File: config.mk
export PLATFORM = ihp-sg13g2
export DESIGN_NAME = shift_add_multiplier
export DESIGN_NICKNAME = d
export VERILOG_FILES = /design/src/rtl/shift_add_multiplier_pkg.sv /design/src/rtl/eightBitAdder.sv /design/src/rtl/shift_add_multiplier.sv
export SDC_FILE = /design/constraint.sdc
export NUM_CORES = 1
export LEC_CHECK = 0
export ABC_AREA = 1
export BUFFER_PORTS_ARGS = -buffer_cell sg13g2_buf_1
export CAP_MARGIN = 25
export CORE_MARGIN = 20
export CORE_UTILIZATION = 35
export CTS_CLUSTER_DIAMETER = 50
export DETAILED_ROUTE_END_ITERATION = 12
export PLACE_DENSITY = 0.56
export SLEW_MARGIN = 30
export SYNTH_ARGS = -nofsm -noshare
export SYNTH_HDL_FRONTEND = slang
export SYNTH_SLANG_ARGS = --single-unit
File: constraint.sdc
create_clock -name clk -period 1.55 [get_ports clk]
set_clock_uncertainty 0.2 [all_clocks]
set_input_delay 0.0775 -clock clk [delete_from_list [all_inputs] [get_ports clk]]
set_output_delay 0.0775 -clock clk [all_outputs]
set_load 0.03 [all_outputs]
File: src/rtl/shift_add_multiplier_pkg.sv
// rtl/shift_add_multiplier_pkg.sv - shared FSM encoding and iteration constants for the shift-add multiplier
package shift_add_multiplier_pkg;

    typedef enum logic [1:0] {
        IDLE = 2'd0,
        RUN  = 2'd1,
        DONE = 2'd2
    } state_t;

    localparam int ITERATIONS = 8;
    localparam int CNT_W      = $clog2(ITERATIONS);

endpackage

File: src/rtl/eightBitAdder.sv
// rtl/eightBitAdder.sv - 8-bit ripple-style adder with carry in and carry out
module eightBitAdder (
    input  logic [7:0] a,
    input  logic [7:0] b,
    input  logic       cin,
    output logic [7:0] sum,
    output logic       cout
);

    assign {cout, sum} = {1'b0, a} + {1'b0, b} + {8'd0, cin};

endmodule

File: src/rtl/shift_add_multiplier.sv
// rtl/shift_add_multiplier.sv - 8x8 unsigned sequential shift-and-add multiplier
// One partial product per RUN cycle; the multiplier bits are consumed from P[0].
module shift_add_multiplier
    import shift_add_multiplier_pkg::*;
(
    input  logic        clk,
    input  logic        rst,
    input  logic        start,
    input  logic [7:0]  a,
    input  logic [7:0]  b,
    output logic        busy,
    output logic        done,
    output logic [15:0] product
);

    state_t             state;
    state_t             state_next;
    logic [7:0]         mcand;
    logic [15:0]        p;
    logic [CNT_W-1:0]   cnt;
    logic [7:0]         addend;
    logic [7:0]         s;
    logic               c;

    assign addend  = p[0] ? mcand : 8'd0;
    assign product = p;

    eightBitAdder u_adder (
        .a    (p[15:8]),
        .b    (addend),
        .cin  (1'b0),
        .sum  (s),
        .cout (c)
    );

    always_ff @(posedge clk or posedge rst) begin
        if (rst) begin
            state <= IDLE;
        end else begin
            state <= state_next;
        end
    end

    always_comb begin
        state_next = state;
        case (state)
            IDLE:    if (start) state_next = RUN;
            RUN:     if (cnt == CNT_W'(ITERATIONS - 1)) state_next = DONE;
            DONE:    state_next = IDLE;
            default: state_next = IDLE;
        endcase
    end

    always_comb begin
        busy = (state == RUN);
        done = (state == DONE);
    end

    // Carry joins the sum as the new top bit, so the shift never loses an overflow.
    always_ff @(posedge clk or posedge rst) begin
        if (rst) begin
            mcand <= 8'd0;
            p     <= 16'd0;
            cnt   <= '0;
        end else begin
            case (state)
                IDLE: begin
                    if (start) begin
                        mcand <= a;
                        p     <= {8'd0, b};
                        cnt   <= '0;
                    end
                end
                RUN: begin
                    p   <= {c, s, p[7:1]};
                    cnt <= cnt + CNT_W'(1);
                end
                default: ;
            endcase
        end
    end

endmodule

File: ihp-sg13g2_excerpts/config.mk
# Excerpt of ihp-sg13g2/config.mk
# The design's config.mk overrides what is set with ?=.
export DONT_USE_CELLS += \
sg13g2_lgcp_1 \
sg13g2_sighold \
sg13g2_slgcp_1 \
sg13g2_dfrbp_2
export MIN_ROUTING_LAYER    ?= Metal2
export MAX_ROUTING_LAYER    ?= Metal5
File: ihp-sg13g2_excerpts/tech.lef
# Excerpt of ihp-sg13g2/lef/sg13g2_tech.lef
LAYER Metal2
  TYPE ROUTING ;
  DIRECTION VERTICAL ;
  PITCH 0.48 ;
  WIDTH 0.20 ;
END Metal2
LAYER Metal3
  TYPE ROUTING ;
  DIRECTION HORIZONTAL ;
  PITCH 0.42 ;
  WIDTH 0.20 ;
END Metal3
LAYER Metal4
  TYPE ROUTING ;
  DIRECTION VERTICAL ;
  PITCH 0.48 ;
  WIDTH 0.20 ;
END Metal4
LAYER Metal5
  TYPE ROUTING ;
  DIRECTION HORIZONTAL ;
  PITCH 0.42 ;
  WIDTH 0.20 ;
END Metal5
# Excerpt of ihp-sg13g2/lef/sg13g2_stdcell.lef
SITE CoreSite
  CLASS CORE ;
  SIZE 0.48 BY 3.78 ;
END CoreSite
File: ihp-sg13g2_excerpts/setRC.tcl
# Excerpt of ihp-sg13g2/setRC.tcl
# kohm/um and pF/um, for estimates until the routed wires are extracted.
set_layer_rc -layer Metal2 -resistance 2.53519E-03 -capacitance 1.69121E-04
set_layer_rc -layer Metal3 -resistance 1.54329E-03 -capacitance 1.82832E-04
set_layer_rc -layer Metal4 -resistance 6.31424E-04 -capacitance 1.66454E-04
set_layer_rc -layer Metal5 -resistance 6.84051E-04 -capacitance 8.57431E-05
set_wire_rc -signal -resistance 2.07259E-03 -capacitance 1.73072E-04
set_wire_rc -clock -resistance 2.48603E-03 -capacitance 1.44812E-04
File: ihp-sg13g2_excerpts/cells.lib
/* Excerpt of the cell library that the flow read, with its values unchanged. It holds, for a
   selection of cell families, the type with the most total area after synthesis of run 1. It also
   covers part of the worst setup path after synthesis of run 1. Delay tables are given for some
   arcs of that path, cut to the rows and columns near its slews and loads. Other cells, attributes
   and tables are omitted. */
/* ihp-sg13g2/lib/sg13g2_stdcell_typ_1p20V_25C.lib */
library (sg13g2_stdcell_typ_1p20V_25C) {
  delay_model : table_lookup;
  capacitive_load_unit (1,pf);
  leakage_power_unit : "1pW";
  time_unit : "1ns";
  voltage_unit : "1V";
  nom_temperature : 25;
  nom_voltage : 1.2;
  operating_conditions (sg13g2_stdcell_typ_1p20V_25C) {
    process : 1;
    temperature : 25;
    voltage : 1.2;
  }
  lu_table_template (TIMING_DELAY_7x7ds1) {
    variable_1 : input_net_transition;
    variable_2 : total_output_net_capacitance;
  }
  cell (sg13g2_a21oi_1) {
    area : 9.072;
    cell_leakage_power : 114.477;
    pin (Y) {
      direction : "output";
      function : "!((A1*A2)+B1)";
    }
    pin (A1) {
      direction : "input";
      capacitance : 0.00301392;
    }
    pin (A2) {
      direction : "input";
      capacitance : 0.00304949;
    }
    pin (B1) {
      direction : "input";
      capacitance : 0.00287829;
    }
  }
  cell (sg13g2_buf_8) {
    area : 23.5872;
    pin (X) {
      direction : "output";
      function : "A";
      timing () {
        related_pin : "A";
        timing_sense : positive_unate;
        timing_type : combinational;
        cell_rise (TIMING_DELAY_7x7ds1) {
          index_1 ("0.0966, 0.174, 0.3294");
          index_2 ("0.001, 0.1872");
          values ( \
            "0.0936785, 0.167695", \
            "0.118276, 0.194256", \
            "0.153844, 0.234287" \
          );
        }
      }
    }
    pin (A) {
      direction : "input";
      capacitance : 0.00856578;
    }
  }
  cell (sg13g2_dfrbpq_1) {
    area : 48.9888;
    cell_leakage_power : 510.516;
    pin (Q) {
      direction : "output";
      function : "IQ";
      timing () {
        related_pin : "CLK";
        timing_sense : non_unate;
        timing_type : rising_edge;
        cell_rise (TIMING_DELAY_7x7ds1) {
          index_1 ("0.0186, 0.0966");
          index_2 ("0.0234, 0.039");
          values ( \
            "0.221556, 0.264872", \
            "0.259702, 0.303134" \
          );
        }
      }
    }
    pin (CLK) {
      direction : "input";
      capacitance : 0.00276968;
    }
    pin (D) {
      direction : "input";
      capacitance : 0.00141962;
    }
    pin (RESET_B) {
      direction : "input";
      capacitance : 0.00508666;
    }
    ff (IQ,IQN) {
      clear : "RESET_B'";
      clocked_on : "CLK";
      next_state : "D";
    }
  }
  cell (sg13g2_mux2_1) {
    area : 18.144;
    cell_leakage_power : 246.339;
    pin (X) {
      direction : "output";
      function : "(!S*A0)+(S*A1)";
    }
    pin (A0) {
      direction : "input";
      capacitance : 0.00278055;
    }
    pin (A1) {
      direction : "input";
      capacitance : 0.00288461;
    }
    pin (S) {
      direction : "input";
      capacitance : 0.00505031;
    }
  }
  cell (sg13g2_nand2_1) {
    area : 7.2576;
    cell_leakage_power : 81.2456;
    pin (Y) {
      direction : "output";
      function : "!(A*B)";
    }
    pin (A) {
      direction : "input";
      capacitance : 0.00288593;
    }
    pin (B) {
      direction : "input";
      capacitance : 0.00297812;
    }
  }
  cell (sg13g2_nand2_2) {
    area : 10.8864;
    pin (Y) {
      direction : "output";
      function : "!(A*B)";
      timing () {
        related_pin : "A";
        timing_sense : negative_unate;
        timing_type : combinational;
        cell_rise (TIMING_DELAY_7x7ds1) {
          index_1 ("0.0186, 0.0966, 0.174");
          index_2 ("0.001, 0.0468");
          values ( \
            "0.0204448, 0.0866931", \
            "0.0389719, 0.129352", \
            "0.0479238, 0.162963" \
          );
        }
        cell_fall (TIMING_DELAY_7x7ds1) {
          index_1 ("0.0186, 0.0966, 0.174, 0.3294");
          index_2 ("0.001, 0.0468");
          values ( \
            "0.027759, 0.128487", \
            "0.0486642, 0.169885", \
            "0.0604594, 0.205843", \
            "0.0763355, 0.262417" \
          );
        }
      }
    }
    pin (A) {
      direction : "input";
      capacitance : 0.00559162;
    }
    pin (B) {
      direction : "input";
      capacitance : 0.00571313;
    }
  }
  cell (sg13g2_nand3_1) {
    area : 9.072;
    pin (Y) {
      direction : "output";
      function : "!(A*B*C)";
      timing () {
        related_pin : "C";
        timing_sense : negative_unate;
        timing_type : combinational;
        cell_fall (TIMING_DELAY_7x7ds1) {
          index_1 ("0.0186, 0.0966");
          index_2 ("0.001, 0.0234");
          values ( \
            "0.0571511, 0.192513", \
            "0.0828929, 0.223763" \
          );
        }
      }
    }
    pin (A) {
      direction : "input";
      capacitance : 0.00287977;
    }
    pin (B) {
      direction : "input";
      capacitance : 0.00300949;
    }
    pin (C) {
      direction : "input";
      capacitance : 0.00297917;
    }
  }
  cell (sg13g2_o21ai_1) {
    area : 9.072;
    pin (Y) {
      direction : "output";
      function : "!((A1+A2)*B1)";
      timing () {
        related_pin : "A1";
        timing_sense : negative_unate;
        timing_type : combinational;
        cell_rise (TIMING_DELAY_7x7ds1) {
          index_1 ("0.0186, 0.0966, 0.174, 0.3294");
          index_2 ("0.001, 0.0234, 0.039");
          values ( \
            "0.0668415, 0.223627, 0.330984", \
            "0.0953483, 0.256032, 0.363672", \
            "0.113884, 0.283765, 0.391799", \
            "0.14018, 0.334521, 0.447091" \
          );
        }
      }
    }
    pin (A1) {
      direction : "input";
      capacitance : 0.00337155;
    }
    pin (A2) {
      direction : "input";
      capacitance : 0.0033406;
    }
    pin (B1) {
      direction : "input";
      capacitance : 0.00320963;
    }
  }
}
Word-level counts from Yosys, hierarchy flattened
Index checks and enable logic that the tools add are counted.
{"block": "word_totals", "in_bits": 19, "output_inout_bits": 18, "register_bits": 29}
{"block": "op_classes", "reduce_logical": 5, "mux": 8, "addsub": 2, "eq_ne": 5}
{"cell": "16-bit case mux with 2 select lines", "count": 1}
{"cell": "16-bit two-way mux", "count": 1}
{"cell": "8-bit by 8-bit adder with 9-bit output", "count": 1}
{"cell": "8-bit two-way mux", "count": 1}
{"cell": "3-bit case mux with 2 select lines", "count": 1}
{"cell": "2-bit AND reduction", "count": 3}
{"cell": "2-bit two-way mux", "count": 2}
{"cell": "2-bit case mux with 2 select lines", "count": 1}
{"cell": "3-bit by 1-bit adder with 3-bit output, second input constant", "count": 1}
{"cell": "3-bit == test, second input constant", "count": 1}
{"cell": "3-bit two-way mux", "count": 1}
{"cell": "2-bit by 1-bit == test with 1-bit output, second input constant", "count": 1}
{"cell": "2-bit == test, second input constant", "count": 1}
{"cell": "2-bit logical NOT", "count": 1}
{"cell": "2-bit by 1-bit != test with 1-bit output, second input constant", "count": 1}
{"cell": "2-bit != test, second input constant", "count": 1}
{"cell": "2-bit nonzero test", "count": 1}

Longest topological paths before layout
Gate-level depths: netlist of run 1.
{"block": "logic_depth", "word_depth": 3, "depth_mapped": 17, "ltp_nobuf": 16}

By module
Synthesis of run 1 repeated with hierarchy kept, for this count alone.
{"block": "hier_totals", "hier_cells": 234, "hier_area_um2": 3195.2}
{"module": "shift_add_multiplier", "instances": 1, "seq_area_each_um2": 1420.7, "area_each_um2": 2625.4, "cells_per_inst": 174}
{"module": "eightBitAdder", "instances": 1, "seq_area_each_um2": 0.0, "area_each_um2": 569.7, "cells_per_inst": 60}

Least setup slack after synthesis of run 1
Ideal clock, no wire load.
{"block": "synth_timing", "path_kind": "flip-flop to flip-flop", "start": "register p[0], in the netlist product[0]", "end": "register p[15], in the netlist product[15]", "required_ps": 1233, "setup_slack_ps": -89, "n_path_buf": 1, "period_less_slack_ps": 1639, "arrival_time_ps": 1322, "stages_incl_launch_ff": 18, "setup_ps": 117, "path_cell_list": "dfrbpq_1 > buf_8 > nand3_1 > o21ai_1 > nand2_2 > nand2_2 > nand2_2 > nand2_2 > nand2_2 > nand2_2 > nand2_2 > nand2_2 > nand2_2 > nand2_2 > nand2_2 > nand2_2 > nand2_2 > nand2_2"}
{"block": "synth_between", "elab_chain_len": 3}
{"item": "from (decl)", "line": "shift_add_multiplier.sv:19", "rtl": "logic [15:0] p;"}
{"item": "from (signal assigned)", "line": "shift_add_multiplier.sv:70", "rtl": "p <= {8'd0, b};"}
{"item": "from (signal assigned)", "line": "shift_add_multiplier.sv:75", "rtl": "p <= {c, s, p[7:1]};"}
{"item": "8-bit two-way mux", "line": "shift_add_multiplier.sv:25", "rtl": "assign addend = p[0] ? mcand : 8'd0;"}
{"item": "8-bit by 8-bit adder with 9-bit output", "line": "eightBitAdder.sv:10", "rtl": "assign {cout, sum} = {1'b0, a} + {1'b0, b} + {8'd0, cin};"}
{"item": "16-bit case mux with 2 select lines", "line": "shift_add_multiplier.sv:66", "rtl": "case (state)"}
No other way between the ends.
A chain may end at the register's enable or synchronous reset.

Worst setup path after layout of run 1
Same ends and word-level chain as after synthesis.

Use of the excerpt's cells after synthesis of run 1
{"lib_cell": "dfrbpq_1", "count": 29, "total_area_um2": 1420.7}
{"lib_cell": "nand2_1", "count": 25, "total_area_um2": 181.4}
{"lib_cell": "a21oi_1", "count": 18, "total_area_um2": 163.3}
{"lib_cell": "nand2_2", "count": 14, "total_area_um2": 152.4}
{"lib_cell": "mux2_1", "count": 8, "total_area_um2": 145.2}
{"lib_cell": "nand3_1", "count": 11, "total_area_um2": 99.8}
{"lib_cell": "o21ai_1", "count": 10, "total_area_um2": 90.7}
{"lib_cell": "buf_8", "count": 1, "total_area_um2": 23.6}
{"lib_cell": "types not in the excerpt (10)", "count": 51, "total_area_um2": 402.5}
{"lib_cell": "all cells", "count": 167, "total_area_um2": 2679.6}

Worst setup path after synthesis of run 1, arc by arc
Ideal clock, no wire load.
{"block": "synth_path_start", "path_kind": "flip-flop to flip-flop", "launch_clock_arrival_ns": 0.0000}
{"lib_cell": "dfrbpq_1", "pins": "CLK -> Q", "edge_in_out": "rise -> rise", "in_slew_ns": 0.0000, "fanout": 2, "load_cap_pF": 0.0387, "cell_delay_ns": 0.2549, "out_arrival_ns": 0.2549}
{"lib_cell": "buf_8", "pins": "A -> X", "edge_in_out": "rise -> rise", "in_slew_ns": 0.1644, "fanout": 8, "load_cap_pF": 0.0239, "cell_delay_ns": 0.1245, "out_arrival_ns": 0.3795}
{"lib_cell": "nand3_1", "pins": "C -> Y", "edge_in_out": "rise -> fall", "in_slew_ns": 0.0322, "fanout": 4, "load_cap_pF": 0.0125, "cell_delay_ns": 0.1314, "out_arrival_ns": 0.5109}
{"lib_cell": "o21ai_1", "pins": "A1 -> Y", "edge_in_out": "fall -> rise", "in_slew_ns": 0.1440, "fanout": 2, "load_cap_pF": 0.0087, "cell_delay_ns": 0.1637, "out_arrival_ns": 0.6746}
{"lib_cell": "nand2_2", "pins": "A -> Y", "edge_in_out": "rise -> fall", "in_slew_ns": 0.1300, "fanout": 2, "load_cap_pF": 0.0083, "cell_delay_ns": 0.0749, "out_arrival_ns": 0.7495}
{"lib_cell": "nand2_2", "pins": "A -> Y", "edge_in_out": "fall -> rise", "in_slew_ns": 0.0558, "fanout": 2, "load_cap_pF": 0.0087, "cell_delay_ns": 0.0423, "out_arrival_ns": 0.7918}
{"lib_cell": "nand2_2", "pins": "A -> Y", "edge_in_out": "rise -> fall", "in_slew_ns": 0.0477, "fanout": 2, "load_cap_pF": 0.0083, "cell_delay_ns": 0.0529, "out_arrival_ns": 0.8447}
{"lib_cell": "nand2_2", "pins": "A -> Y", "edge_in_out": "fall -> rise", "in_slew_ns": 0.0448, "fanout": 2, "load_cap_pF": 0.0087, "cell_delay_ns": 0.0392, "out_arrival_ns": 0.8839}
{"lib_cell": "nand2_2", "pins": "A -> Y", "edge_in_out": "rise -> fall", "in_slew_ns": 0.0477, "fanout": 2, "load_cap_pF": 0.0083, "cell_delay_ns": 0.0529, "out_arrival_ns": 0.9368}
{"lib_cell": "nand2_2", "pins": "A -> Y", "edge_in_out": "fall -> rise", "in_slew_ns": 0.0449, "fanout": 2, "load_cap_pF": 0.0087, "cell_delay_ns": 0.0392, "out_arrival_ns": 0.9760}
{"lib_cell": "nand2_2", "pins": "A -> Y", "edge_in_out": "rise -> fall", "in_slew_ns": 0.0477, "fanout": 2, "load_cap_pF": 0.0083, "cell_delay_ns": 0.0529, "out_arrival_ns": 1.0289}
{"lib_cell": "nand2_2", "pins": "A -> Y", "edge_in_out": "fall -> rise", "in_slew_ns": 0.0449, "fanout": 2, "load_cap_pF": 0.0087, "cell_delay_ns": 0.0392, "out_arrival_ns": 1.0680}
{"lib_cell": "nand2_2", "pins": "A -> Y", "edge_in_out": "rise -> fall", "in_slew_ns": 0.0477, "fanout": 3, "load_cap_pF": 0.0112, "cell_delay_ns": 0.0596, "out_arrival_ns": 1.1277}
{"lib_cell": "nand2_2", "pins": "A -> Y", "edge_in_out": "fall -> rise", "in_slew_ns": 0.0526, "fanout": 1, "load_cap_pF": 0.0057, "cell_delay_ns": 0.0364, "out_arrival_ns": 1.1640}
{"lib_cell": "nand2_2", "pins": "A -> Y", "edge_in_out": "rise -> fall", "in_slew_ns": 0.0455, "fanout": 2, "load_cap_pF": 0.0083, "cell_delay_ns": 0.0523, "out_arrival_ns": 1.2163}
{"lib_cell": "nand2_2", "pins": "A -> Y", "edge_in_out": "fall -> rise", "in_slew_ns": 0.0472, "fanout": 1, "load_cap_pF": 0.0057, "cell_delay_ns": 0.0349, "out_arrival_ns": 1.2512}
{"lib_cell": "nand2_2", "pins": "A -> Y", "edge_in_out": "rise -> fall", "in_slew_ns": 0.0397, "fanout": 1, "load_cap_pF": 0.0055, "cell_delay_ns": 0.0438, "out_arrival_ns": 1.2951}
{"lib_cell": "nand2_2", "pins": "A -> Y", "edge_in_out": "fall -> rise", "in_slew_ns": 0.0413, "fanout": 1, "load_cap_pF": 0.0014, "cell_delay_ns": 0.0265, "out_arrival_ns": 1.3216}
{"block": "synth_path_end", "arrival_time_ns": 1.3216, "required_ns": 1.2327, "setup_slack_ns": -0.0889}

==> results.txt, run 1 <==
Share of cells above drive strength 1: 10.9%
Area leader, netlist: dfrbpq_1
Placed cells: 210
Drt first pass iters: 4
Area share of the largest cell type after synthesis: 53.0%
Worst skew pair latency: 0.22 ns
Die ar.: 16300 sq um
Area Growth Syn to Fin: 29.6%
Final period utilization: 96.9%
Placement Rows: 22
CP Class: reg2reg
Largest cells by area after synthesis: dfrbpq_1 53%, nand2_1 6.8%, a21oi_1 6.1%
Antenna violations before repair: 0
Required @ worst endpoint: 1.46 ns
Number of inserted diodes: 0
Clk root buf: buf_4
Routed WL: 5280 um
Hold Crit Class: reg2reg
Tap cells: 0
Setup-failing EPs final: 0
Critical Path AT: 1.41 ns
Non-Filler Instances: 247
Max-fanout violation count: 0
First-pass GRT wire length: 8590 um
Number of port buffers: 36
Synthesized net count: 186
Netlist cell types: 18
Final Max Tran Viols: 0
Reg clk slew, reported paths: 0.04 ns
Vias in the first global route: 1384
Dpl hpwl: 3920 um
Worst Tran Pin Value: 0.366 ns
CTS H-Tree Depth: 3
Seq cells post-synth: 29
Chip Height: 128 um
Routability Congestion: 0.510
Syn Std Cell Area: 2680 sq um
Startpoint types: flip-flop
CTS max path bufs: 2
Hold slack: 0.107 ns
Final antenna-violating net count: 0
PD cells: 976 nW/um^2
1st-iter DRT viols: 49
Fmax achieved: 666 MHz
RSZ-0062 raised after global routing: yes
Final Hold Violating Endpoints: 0
Nets: 265
Synthesized instance count: 167
Residual DRC: 0
Core area: 7220 sq um
Syn Area/Cell: 16.0 sq um
Vias/cell: 5.38
Worst-path maximum fanout: 7
CTS Buf Count: 9
Vias: 1328
Syn. warnings: 1
Routed wire per std cell: 21.4 um
CTS tree: done
Slew headroom: 85.4%
Status: complete, no violations
Die span in x: 128 um
Pre-CTS WS: 0.0730 ns
CTS sink cnt: 29
Worst setup EP type: flip-flop
Static Leak: 256 nW
Initial core utilization: 37.1%
PnR Total Power: 3.39 mW
Gr ovfl total: 0
Max Cap Viol: 0
Max VDD drop: 0.0127 V
Setup ws final: 0.0488 ns
Min Tclk post-route: 1.50 ns
Largest net degree at the start of global routing: 9
Post-synthesis sequential area ratio: 53.0%
I/O pins: 37
Total track usage: 4.94%
==> state kept, by name, summed over array words and instances (netlist names) <==
signal,flops
product,16
mcand,8
cnt,3
state,2
==> metrics by stage <==
stage	instance area (sq um)	TNS [ns]	util, %
final	3470	0	48.1
after global routing	3470	-0.139	48.1
after CTS	3420	0	47.3
after detailed placement	2980	0	41.2
after global placement	2980	0	41.2
after floorplan	2680	-0.0214	-
==> power by group <==
group / internal (mW) / total, mW / switching, mW
Sequential: 1.53 / 1.71 / 0.179
Combinational: 0.496 / 1.28 / 0.785
Clock: 0.217 / 0.399 / 0.181
==> synthesized netlist by cell type <==
| library cell | n |
|---|---|
| nand2_1 | 25 |
| buf_2 | 2 |
| o21ai_1 | 10 |
| buf_8 | 1 |
| a21oi_1 | 18 |
| mux2_1 | 8 |
| nor2_1 | 8 |
| nand3_1 | 11 |
| xnor2_1 | 1 |
| a221oi_1 | 1 |
| nand2_2 | 14 |
| a22oi_1 | 8 |
| dfrbpq_1 | 29 |
| nor2b_1 | 5 |
| nand2b_1 | 2 |
| inv_1 | 17 |
| buf_1 | 5 |
| nor3_1 | 2 |
==> final cells by class <==
class,instances,area (sq um)
fill,431,3750
clock buffer,9,131
clock inverter,3,16.3
sequential,29,1420
inverter,17,92.5
multi-input combinational,113,1090
timing repair buffer,76,717
==> path summary, 6_finish.rpt <==
kind	to	slack [ns]	startpoint	cells past startpoint
min in group asynchronous	product[0]	0.34	rst	3
worst max-delay path	product[15]	0.05	product[0]	16
max in group asynchronous	mcand[7]	0.39	rst	5
worst min register to register	state[1]	0.11	cnt[2]	2
worst min-delay path	state[1]	0.11	cnt[2]	2
worst max register to register	product[15]	0.05	product[0]	16
==> timing repair <==
item,CTS,global route
endpoints found under the hold margin,20,0
gates resized for setup,0,2
hold buffers,18,0
setup buffers,0,7
endpoints found under the setup margin,0,3
==> placed cells by master (no fill, tap or decap), drive strengths merged <==
cell and instances:
nand2b 2, nor3 2, a21oi 18, nor2 8
dlygate4sd3 18, o21ai 10, a22oi 8, nor2b 5
nand3 11, mux2 8, buf 67, nand2 39
xnor2 1, a221oi 1, dfrbpq 29, inv 20
==> per-layer routing <==
layer   GRT usage (%)  wire length (um)
Metal3           7.17              2260
Metal5              0                 0
Metal2           13.4              2950
Metal4              0                76
==> worst max-delay path: stages, from the launching register on <==
cell and delay, ns:
dfrbpq_2 0.21, nand3_1 0.10, o21ai_1 0.16, nand2_2 0.09, nand2_2 0.04, nand2_2 0.06, nand2_2 0.04, nand2_2 0.05
nand2_2 0.04, nand2_2 0.06, nand2_2 0.04, nand2_2 0.06, nand2_2 0.04, nand2_2 0.06, nand2_2 0.04, nand2_2 0.04
nand2_2 0.03
==> logic make-up (layout without fill, tap and decap cells) <==
kind of cell	Yosys count	count (layout)	synth area share, %
buffers and inverters	25	105	6.36
and+or+nand+nor	67	67	21.4
AOI/OAI and AO/OA	37	37	13.3
muxes	8	8	5.42
xor gates and xnor gates	1	1	0.542
DFF	29	29	53.0
No activity file was read; power rests on OpenSTA's default activity.
==> run 2: changes to the inputs <==
Settings changed: ABC_AREA 1 to not set.
==> results.txt, run 2 <==
Final Hold Violating Endpoints: 0 (unchanged)
Synthesized net count: 201 (+8.1%)
CTS tree: done
Final Max Tran Viols: 0 (unchanged)
Placed cells: 236 (+12%)
Net Sw Power: 1.18 mW (+2.9%)
Switching part of the total: 33.9% (+0.15 points)
Ys flop type: dfrbpq_1
Worst skew pair latency: 0.22 ns (about the same)
Initial core utilization: 36.8% (-0.28 points)
Vias: 1540 (+16%)
Comb pwr share: 38.3% (+0.5 points)
CTS Buf Count: 9 (unchanged)
Vias/cell: 5.75 (+6.9%)
PD cells: 927 nW/um^2 (-5.1%)
Syn. warnings: 1 (unchanged)
Setup-failing EPs final: 0 (unchanged)
Static Leak: 277 nW (+8.4%)
Core area: 7890 sq um (+9.2%)
Worst-path maximum fanout: 6 (-1)
Number of port buffers: 36 (unchanged)
Crit-path slowest cell: dfrbpq_1
Chip Height: 131 um (+2.8%)
Gr ovfl total: 0 (unchanged)
Seq cells post-synth: 29 (unchanged)
Non-Filler Instances: 268 (+8.5%)
Netlist cell types: 24 (+6)
1st-iter DRT viols: 43 (-12%)
Internal cell power: 2.29 mW (+2.2%)
Min Tclk post-route: 1.44 ns (-0.0599 ns)
Routed WL: 6100 um (+16%)
Largest net degree at the start of global routing: 9 (unchanged)
Synthesized instance count: 182 (+9.0%)
Buf+Inv Stages, Crit Path: 1 (+1)
Syn Std Cell Area: 2900 sq um (+8.3%)
Fmax achieved: 694 MHz (+4.2%)
Drt first pass iters: 4 (unchanged)
Placed inst area: 3300 sq um (+11%)
Most common cell in the netlist: dfrbpq_1
Dpl hpwl: 4630 um (+18%)
Reg power frac: 48.9% (-1.6 points)
PnR Total Power: 3.47 mW (+2.4%)
Largest cells by area after synthesis: dfrbpq_1 49%, o21ai_1 7.2%, mux2_1 6.3%
CP Class: reg2reg
Nets: 283 (+6.8%)
DRT Metal2 WL: 3150 um (+7.1%)
Routability Congestion: 0.507 (-0.63%)
Clk root buf: buf_4
Max VDD drop: 0.00614 V (-52%)
Reg clk slew, reported paths: 0.04 ns (about the same)
Critical Path AT: 1.35 ns (-0.06 ns)
Max-fanout violation count: 0 (unchanged)
Residual DRC: 0 (unchanged)
Placement Rows: 23 (+4.5%)
Area leader, netlist: dfrbpq_1
Most common cell after layout, fill and taps aside: buf_1
Final antenna-violating net count: 0 (unchanged)
Routed length on Metal4: 65 um (-14%)
CTS H-Tree Depth: 3 (unchanged)
RSZ-0062 raised after global routing: no
Number of inserted diodes: 0 (unchanged)
Vias in the first global route: 1614 (+17%)
Top delay family on crit path: compound AO/OA/AOI/OAI gates
Worst setup EP type: flip-flop
Worst Tran Pin Value: 0.207 ns (-0.159 ns)
CTS max path bufs: 2 (unchanged)
I/O pins: 37 (unchanged)
Required @ worst endpoint: 1.46 ns (about the same)
Clk pwr share: 12.8% (+1.0 points)
Most frequent cells after synthesis: 29 x dfrbpq_1, 23 x o21ai_1, 22 x nand2_1
Metal3 WL: 2880 um (+28%)
Max Cap Viol: 0 (unchanged)
Tap cells: 0 (unchanged)
Area share of the largest cell type after synthesis: 48.9% (-4.1 points)
Post-synthesis sequential area ratio: 48.9% (-4.1 points)
CTS sink cnt: 29 (unchanged)
First-pass GRT wire length: 9660 um (+12%)
Final period utilization: 93.0% (-3.9 points)
Area Growth Syn to Fin: 29.1%
Max incr delay on CP: 0.22 ns (about the same)
Final Instance Area: 3750 sq um (+7.9%)
Total track usage: 5.15% (+0.20 points)
Die span in x: 131 um (+2.8%)
Status: complete, no violations
Hold Crit Class: in2reg
Slew headroom: 91.7% (+6.3 points)
Commonest non-fill, non-tap cells in the layout: 62 x buf_1, 27 x dfrbpq_1, 23 x o21ai_1
Share of cells above drive strength 1: 4.85% (-6.1 points)
Routed wire per std cell: 22.8 um (+6.5%)
Setup bufs post-CTS: 0 (unchanged)
Startpoint types: flip-flop
Antenna violations before repair: 0 (unchanged)
Max FFs per register: 16 (unchanged)
Die ar.: 17200 sq um (+5.7%)
Crit path cell chain: a22oi_1 -> o21ai_1 -> nand3_1 -> a221oi_1 -> buf_2 -> a21o_1 -> and4_1
Syn Area/Cell: 16.0 sq um (-0.60%)
==> run 2: cell types whose count changed in the layout (fill, tap and decap cells not counted), sizes merged, moves of 3 or more <==
cell and delta:
nor2b -5, buf +5, nand2 -17, o21ai +13, inv -3, a21oi -4, a21o +5, a221oi +3
and2 +9, nand3 -3, xnor2 +5
==> run 2: metrics by stage <==
stage,TNS (ns),utilization (%),hold slack [ns],setup WS (ns)
after CTS,0,47.5,0.0331,0.0771
after global placement,0,41.8,0.0710,0.120
after global routing,0,47.5,0.0659,0.00567
final,0,47.5,0.0356,0.109
after floorplan,-0.0243,-,0.00670,-0.0243
after detailed placement,0,41.8,0.0685,0.0896
==> run 2: worst paths after layout <==
path                       depth (start not counted)     endpoint        from  slack (ns)
setup / recovery                                   7  product[14]    mcand[1]        0.11
hold / removal                                     5   product[0]       start        0.04
setup reg to reg                                   7  product[14]    mcand[1]        0.11
hold reg to reg                                    2   product[1]  product[1]        0.10
max in group asynchronous                          4  product[12]         rst        0.59
min in group asynchronous                          3   product[7]         rst        0.28
==> run 2: cell families (layout without fill, tap and decap cells) <==
kind of cell / count (synthesis) / after routing / synth area share, %
AND/OR/NAND/NOR: 62 / 62 / 18.3
AO/OA/AOI/OAI: 53 / 53 / 18.4
flip-flops: 29 / 29 / 48.9
buffers and inverters: 20 / 106 / 4.13
multiplexers: 10 / 10 / 6.25
XOR/XNOR: 8 / 8 / 4.00
==> run 2: layout make-up <==
cell class / count / area, sq um
fill: 480 / 4140
sequential: 29 / 1420
multi-input combinational: 133 / 1360
timing repair buffer: 77 / 715
clock buffer: 12 / 152
inverter: 14 / 76.2
clock inverter: 3 / 16.3
==> run 2: repair_timing <==
| action | in CTS | in global routing |
|---|---|---|
| hold buffers | 17 | 0 |
| setup endpoints to repair | 0 | 2 |
| resized for setup | 0 | 1 |
| hold endpoints to repair | 17 | 0 |
==> run 2: power groups by stage <==
| stage | Clock (mW) | Sequential, mW | Combinational, mW |
|---|---|---|---|
| 2_1_floorplan | 0 | 1.82 | 0.801 |
| 5_1_grt | 0.491 | 1.73 | 1.46 |
| 3_3_place_gp | 0 | 1.70 | 1.30 |
| 4_1_cts | 0.456 | 1.70 | 1.34 |
| 6_report | 0.445 | 1.70 | 1.33 |
| 3_5_place_dp | 0 | 1.71 | 1.30 |
==> run 2: layer usage <==
layer,part of all wire (%),GRT usage (%)
Metal2,52,12.6
Metal3,47,8.45
Metal4,1.1,0
Metal5,0,0
==> run 2: tightest hold or removal path, stage by stage <==
cell and delay, ns:
buf_1 0.07, inv_1 0.05, a21oi_1 0.14, nand2_1 0.05, o21ai_1 0.04
==> run 3: changes to the inputs <==
Settings changed: PLACE_DENSITY 0.56 to 0.55, SYNTH_HIERARCHICAL set to 1.
==> results.txt, run 3 <==
Status: complete, no violations
CTS H-Tree Depth: 3 (unchanged)
Antenna violations before repair: 0 (unchanged)
Clk root buf: buf_4
Fmax achieved: 673 MHz (-2.9%)
Multi-input gate area: 1700 sq um (+25%)
Final antenna-violating net count: 0 (unchanged)
Static Leak: 315 nW (+14%)
Vias: 1636 (+6.2%)
Final Hold Violating Endpoints: 0 (unchanged)
Max Cap Viol: 0 (unchanged)
Max-fanout violation count: 0 (unchanged)
Vias/cell: 5.68 (-1.1%)
Largest cells by area after synthesis: dfrbpq_1 43%, o21ai_1 9.1%, mux2_1 6.6%
CTS tree: done
Die span in x: 137 um (+4.4%)
Number of inserted diodes: 0 (unchanged)
Netlist cell types: 28 (+17%)
Crit Reg-Reg Startpoint: product[0]
Gr ovfl total: 0 (unchanged)
Placement Rows: 24 (+4.3%)
Reg2reg end: product[14]
Syn. warnings: 4 (+3)
1st-iter DRT viols: 94 (+120%)
Final setup TNS: 0 ns (unchanged)
Fill cell count: 526 (+9.6%)
CTS max path bufs: 2 (unchanged)
Syn Area/Cell: 16.1 sq um (+0.81%)
Core area: 8750 sq um (+11%)
Dpl hpwl: 4860 um (+4.8%)
First-pass GRT wire length: 10300 um (+7.0%)
Min Tclk post-route: 1.49 ns (+0.0438 ns)
Pre-CTS WS: 0.0345 ns (-0.0551 ns)
Worst R2R Setup Slack: 0.06 ns (-0.04 ns)
Total track usage: 4.92% (-0.23 points)
Setup ws final: 0.0649 ns (-0.0438 ns)
Reg clk slew, reported paths: 0.04 ns (about the same)
Seq cells post-synth: 29 (unchanged)
Required @ worst endpoint: 1.45 ns (about the same)
Setup-failing EPs final: 0 (unchanged)
Die ar.: 18700 sq um (+8.9%)
Synthesized instance count: 204 (+12%)
Worst Tran Pin Value: 0.395 ns (+0.188 ns)
Max VDD drop: 0.00809 V (+32%)
Routed wire per std cell: 22.4 um (-1.6%)
Routability Congestion: 0.501 (-1.1%)
Area leader, netlist: dfrbpq_1
Post-synthesis sequential area ratio: 43.3% (-5.6 points)
CP Class: reg2reg
Drt first pass iters: 4 (unchanged)
Number of port buffers: 36 (unchanged)
PD cells: 911 nW/um^2 (-1.7%)
Max FFs per register: 16 (unchanged)
Most common cell in the netlist: o21ai_1
Worst-path maximum fanout: 5 (-1)
Critical Path AT: 1.39 ns (+0.04 ns)
Syn Std Cell Area: 3280 sq um (+13%)
Final period utilization: 95.8% (+2.8 points)
Worst skew pair latency: 0.22 ns (about the same)
Worst Hold Depth: 4 (-1)
Most frequent cells after synthesis: 33 x o21ai_1, 29 x dfrbpq_1, 21 x and2_1
Hold_sp: start
PnR Total Power: 3.72 mW (+7.3%)
CTS Buf Count: 9 (unchanged)
Final Max Tran Viols: 0 (unchanged)
R2R depth: 8 (+1)
Crit-path slowest cell: dfrbpq_2
Most common cell after layout, fill and taps aside: buf_1
Share of cells above drive strength 1: 5.21% (+0.36 points)
Top delay family on crit path: compound AO/OA/AOI/OAI gates
Commonest non-fill, non-tap cells in the layout: 59 x buf_1, 33 x o21ai_1, 28 x dfrbpq_1
Tap cells: 0 (unchanged)
Nets: 306 (+8.1%)
Ys flop type: dfrbpq_1
Crit path cell chain: and2_1 -> a22oi_1 -> a21o_1 -> a221oi_1 -> or3_1 -> nand3_1 -> and2_1 -> a21o_1
Hold EP: mcand[3]
Area share of the largest cell type after synthesis: 43.3% (-5.6 points)
Max incr delay on CP: 0.21 ns (about the same)
Largest net degree at the start of global routing: 9 (unchanged)
Hold Crit Class: in2reg
Vias in the first global route: 1692 (+4.8%)
Initial core utilization: 37.5% (+0.67 points)
RSZ-0062 raised after global routing: yes
Residual DRC: 0 (unchanged)
Worst setup EP type: flip-flop
Startpoint types: flip-flop
Chip Height: 137 um (+4.4%)
Area Growth Syn to Fin: 24.7%
I/O pins: 37 (unchanged)
Buf+Inv Stages, Crit Path: 0 (-1)
CTS sink cnt: 29 (unchanged)
Sequential cell area: 1420 sq um (-0.13%)
Slew headroom: 84.2% (-7.5 points)
Routed WL: 6460 um (+5.8%)
[run 3: cell types whose count changed after synthesis, moves of 5 or more]
cell     delta
nand3_1     -5
a21oi_1     -9
inv_1       -7
nand2_1    -14
a21o_1      +9
nor2b_1    +11
and2_1     +12
o21ai_1    +10
[run 3: per-stage QoR]
step	cell area (sq um)	hold WS (ns)	std cells	utilization, %
CTS	4040	0.0472	286	46.2
global placement	3620	0.0665	257	41.4
finish	4090	0.0523	288	46.7
detailed placement	3620	0.0680	257	41.4
global route	4090	0.0557	288	46.7
floorplan	3300	0.00669	207	-
[run 3: kinds of logic after synthesis]
kind of cell,synth area share [%]
buffers and inverters,4.87
and+or+nand+nor,18.5
other,0.221
xor gates and xnor gates,6.20
AOI/OAI and AO/OA,20.2
muxes,6.64
DFF,43.3
[run 3: layer usage]
layer	vias to the layer above	wire (um)	share of wire, %	global-route usage (%)
Metal2	717	3630	56	12.6
Metal5	-	0	0	0
Metal3	22	2740	42	7.68
Metal4	0	89	1.4	0
Metal1	897	-	-	-
[run 3: worst max path at each step]
stage / startpoint / to / depth (start not counted)
after floorplan: product[0] / product[14] / 8
after global placement: product[0] / product[14] / 9
after global routing: product[0] / product[14] / 9
final: product[0] / product[14] / 8
after CTS: product[0] / product[12] / 9
after detailed placement: product[0] / product[14] / 9
[run 3: timing repair]
item                                    in CTS  in global routing
setup buffers                                0                  2
endpoints found under the hold margin       18                  0
resized for setup                            0                  6
endpoints found under the setup margin       0                  6
hold buffers                                17                  0
[run 3: tightest hold or removal path: stages]
cell    delay, ns
buf_1        0.10
inv_4        0.03
nor3_2       0.09
mux2_1       0.14
[run 3: cell type report]
cell class / instances / share of cell area (%)
flip-flops and latches: 29 / 34.8
tie cells: 4 / 0.710
clock buffers: 9 / 3.19
inverters: 8 / 1.20
multi-input cells: 157 / 41.7
repair buffers: 78 / 18.1
clock inverters: 3 / 0.399
[run 3: report_power, final]
group	switching (mW)	total [mW]	internal, mW
sequential	0.192	1.71	1.52
clock	0.195	0.414	0.218
combinational	0.847	1.60	0.756
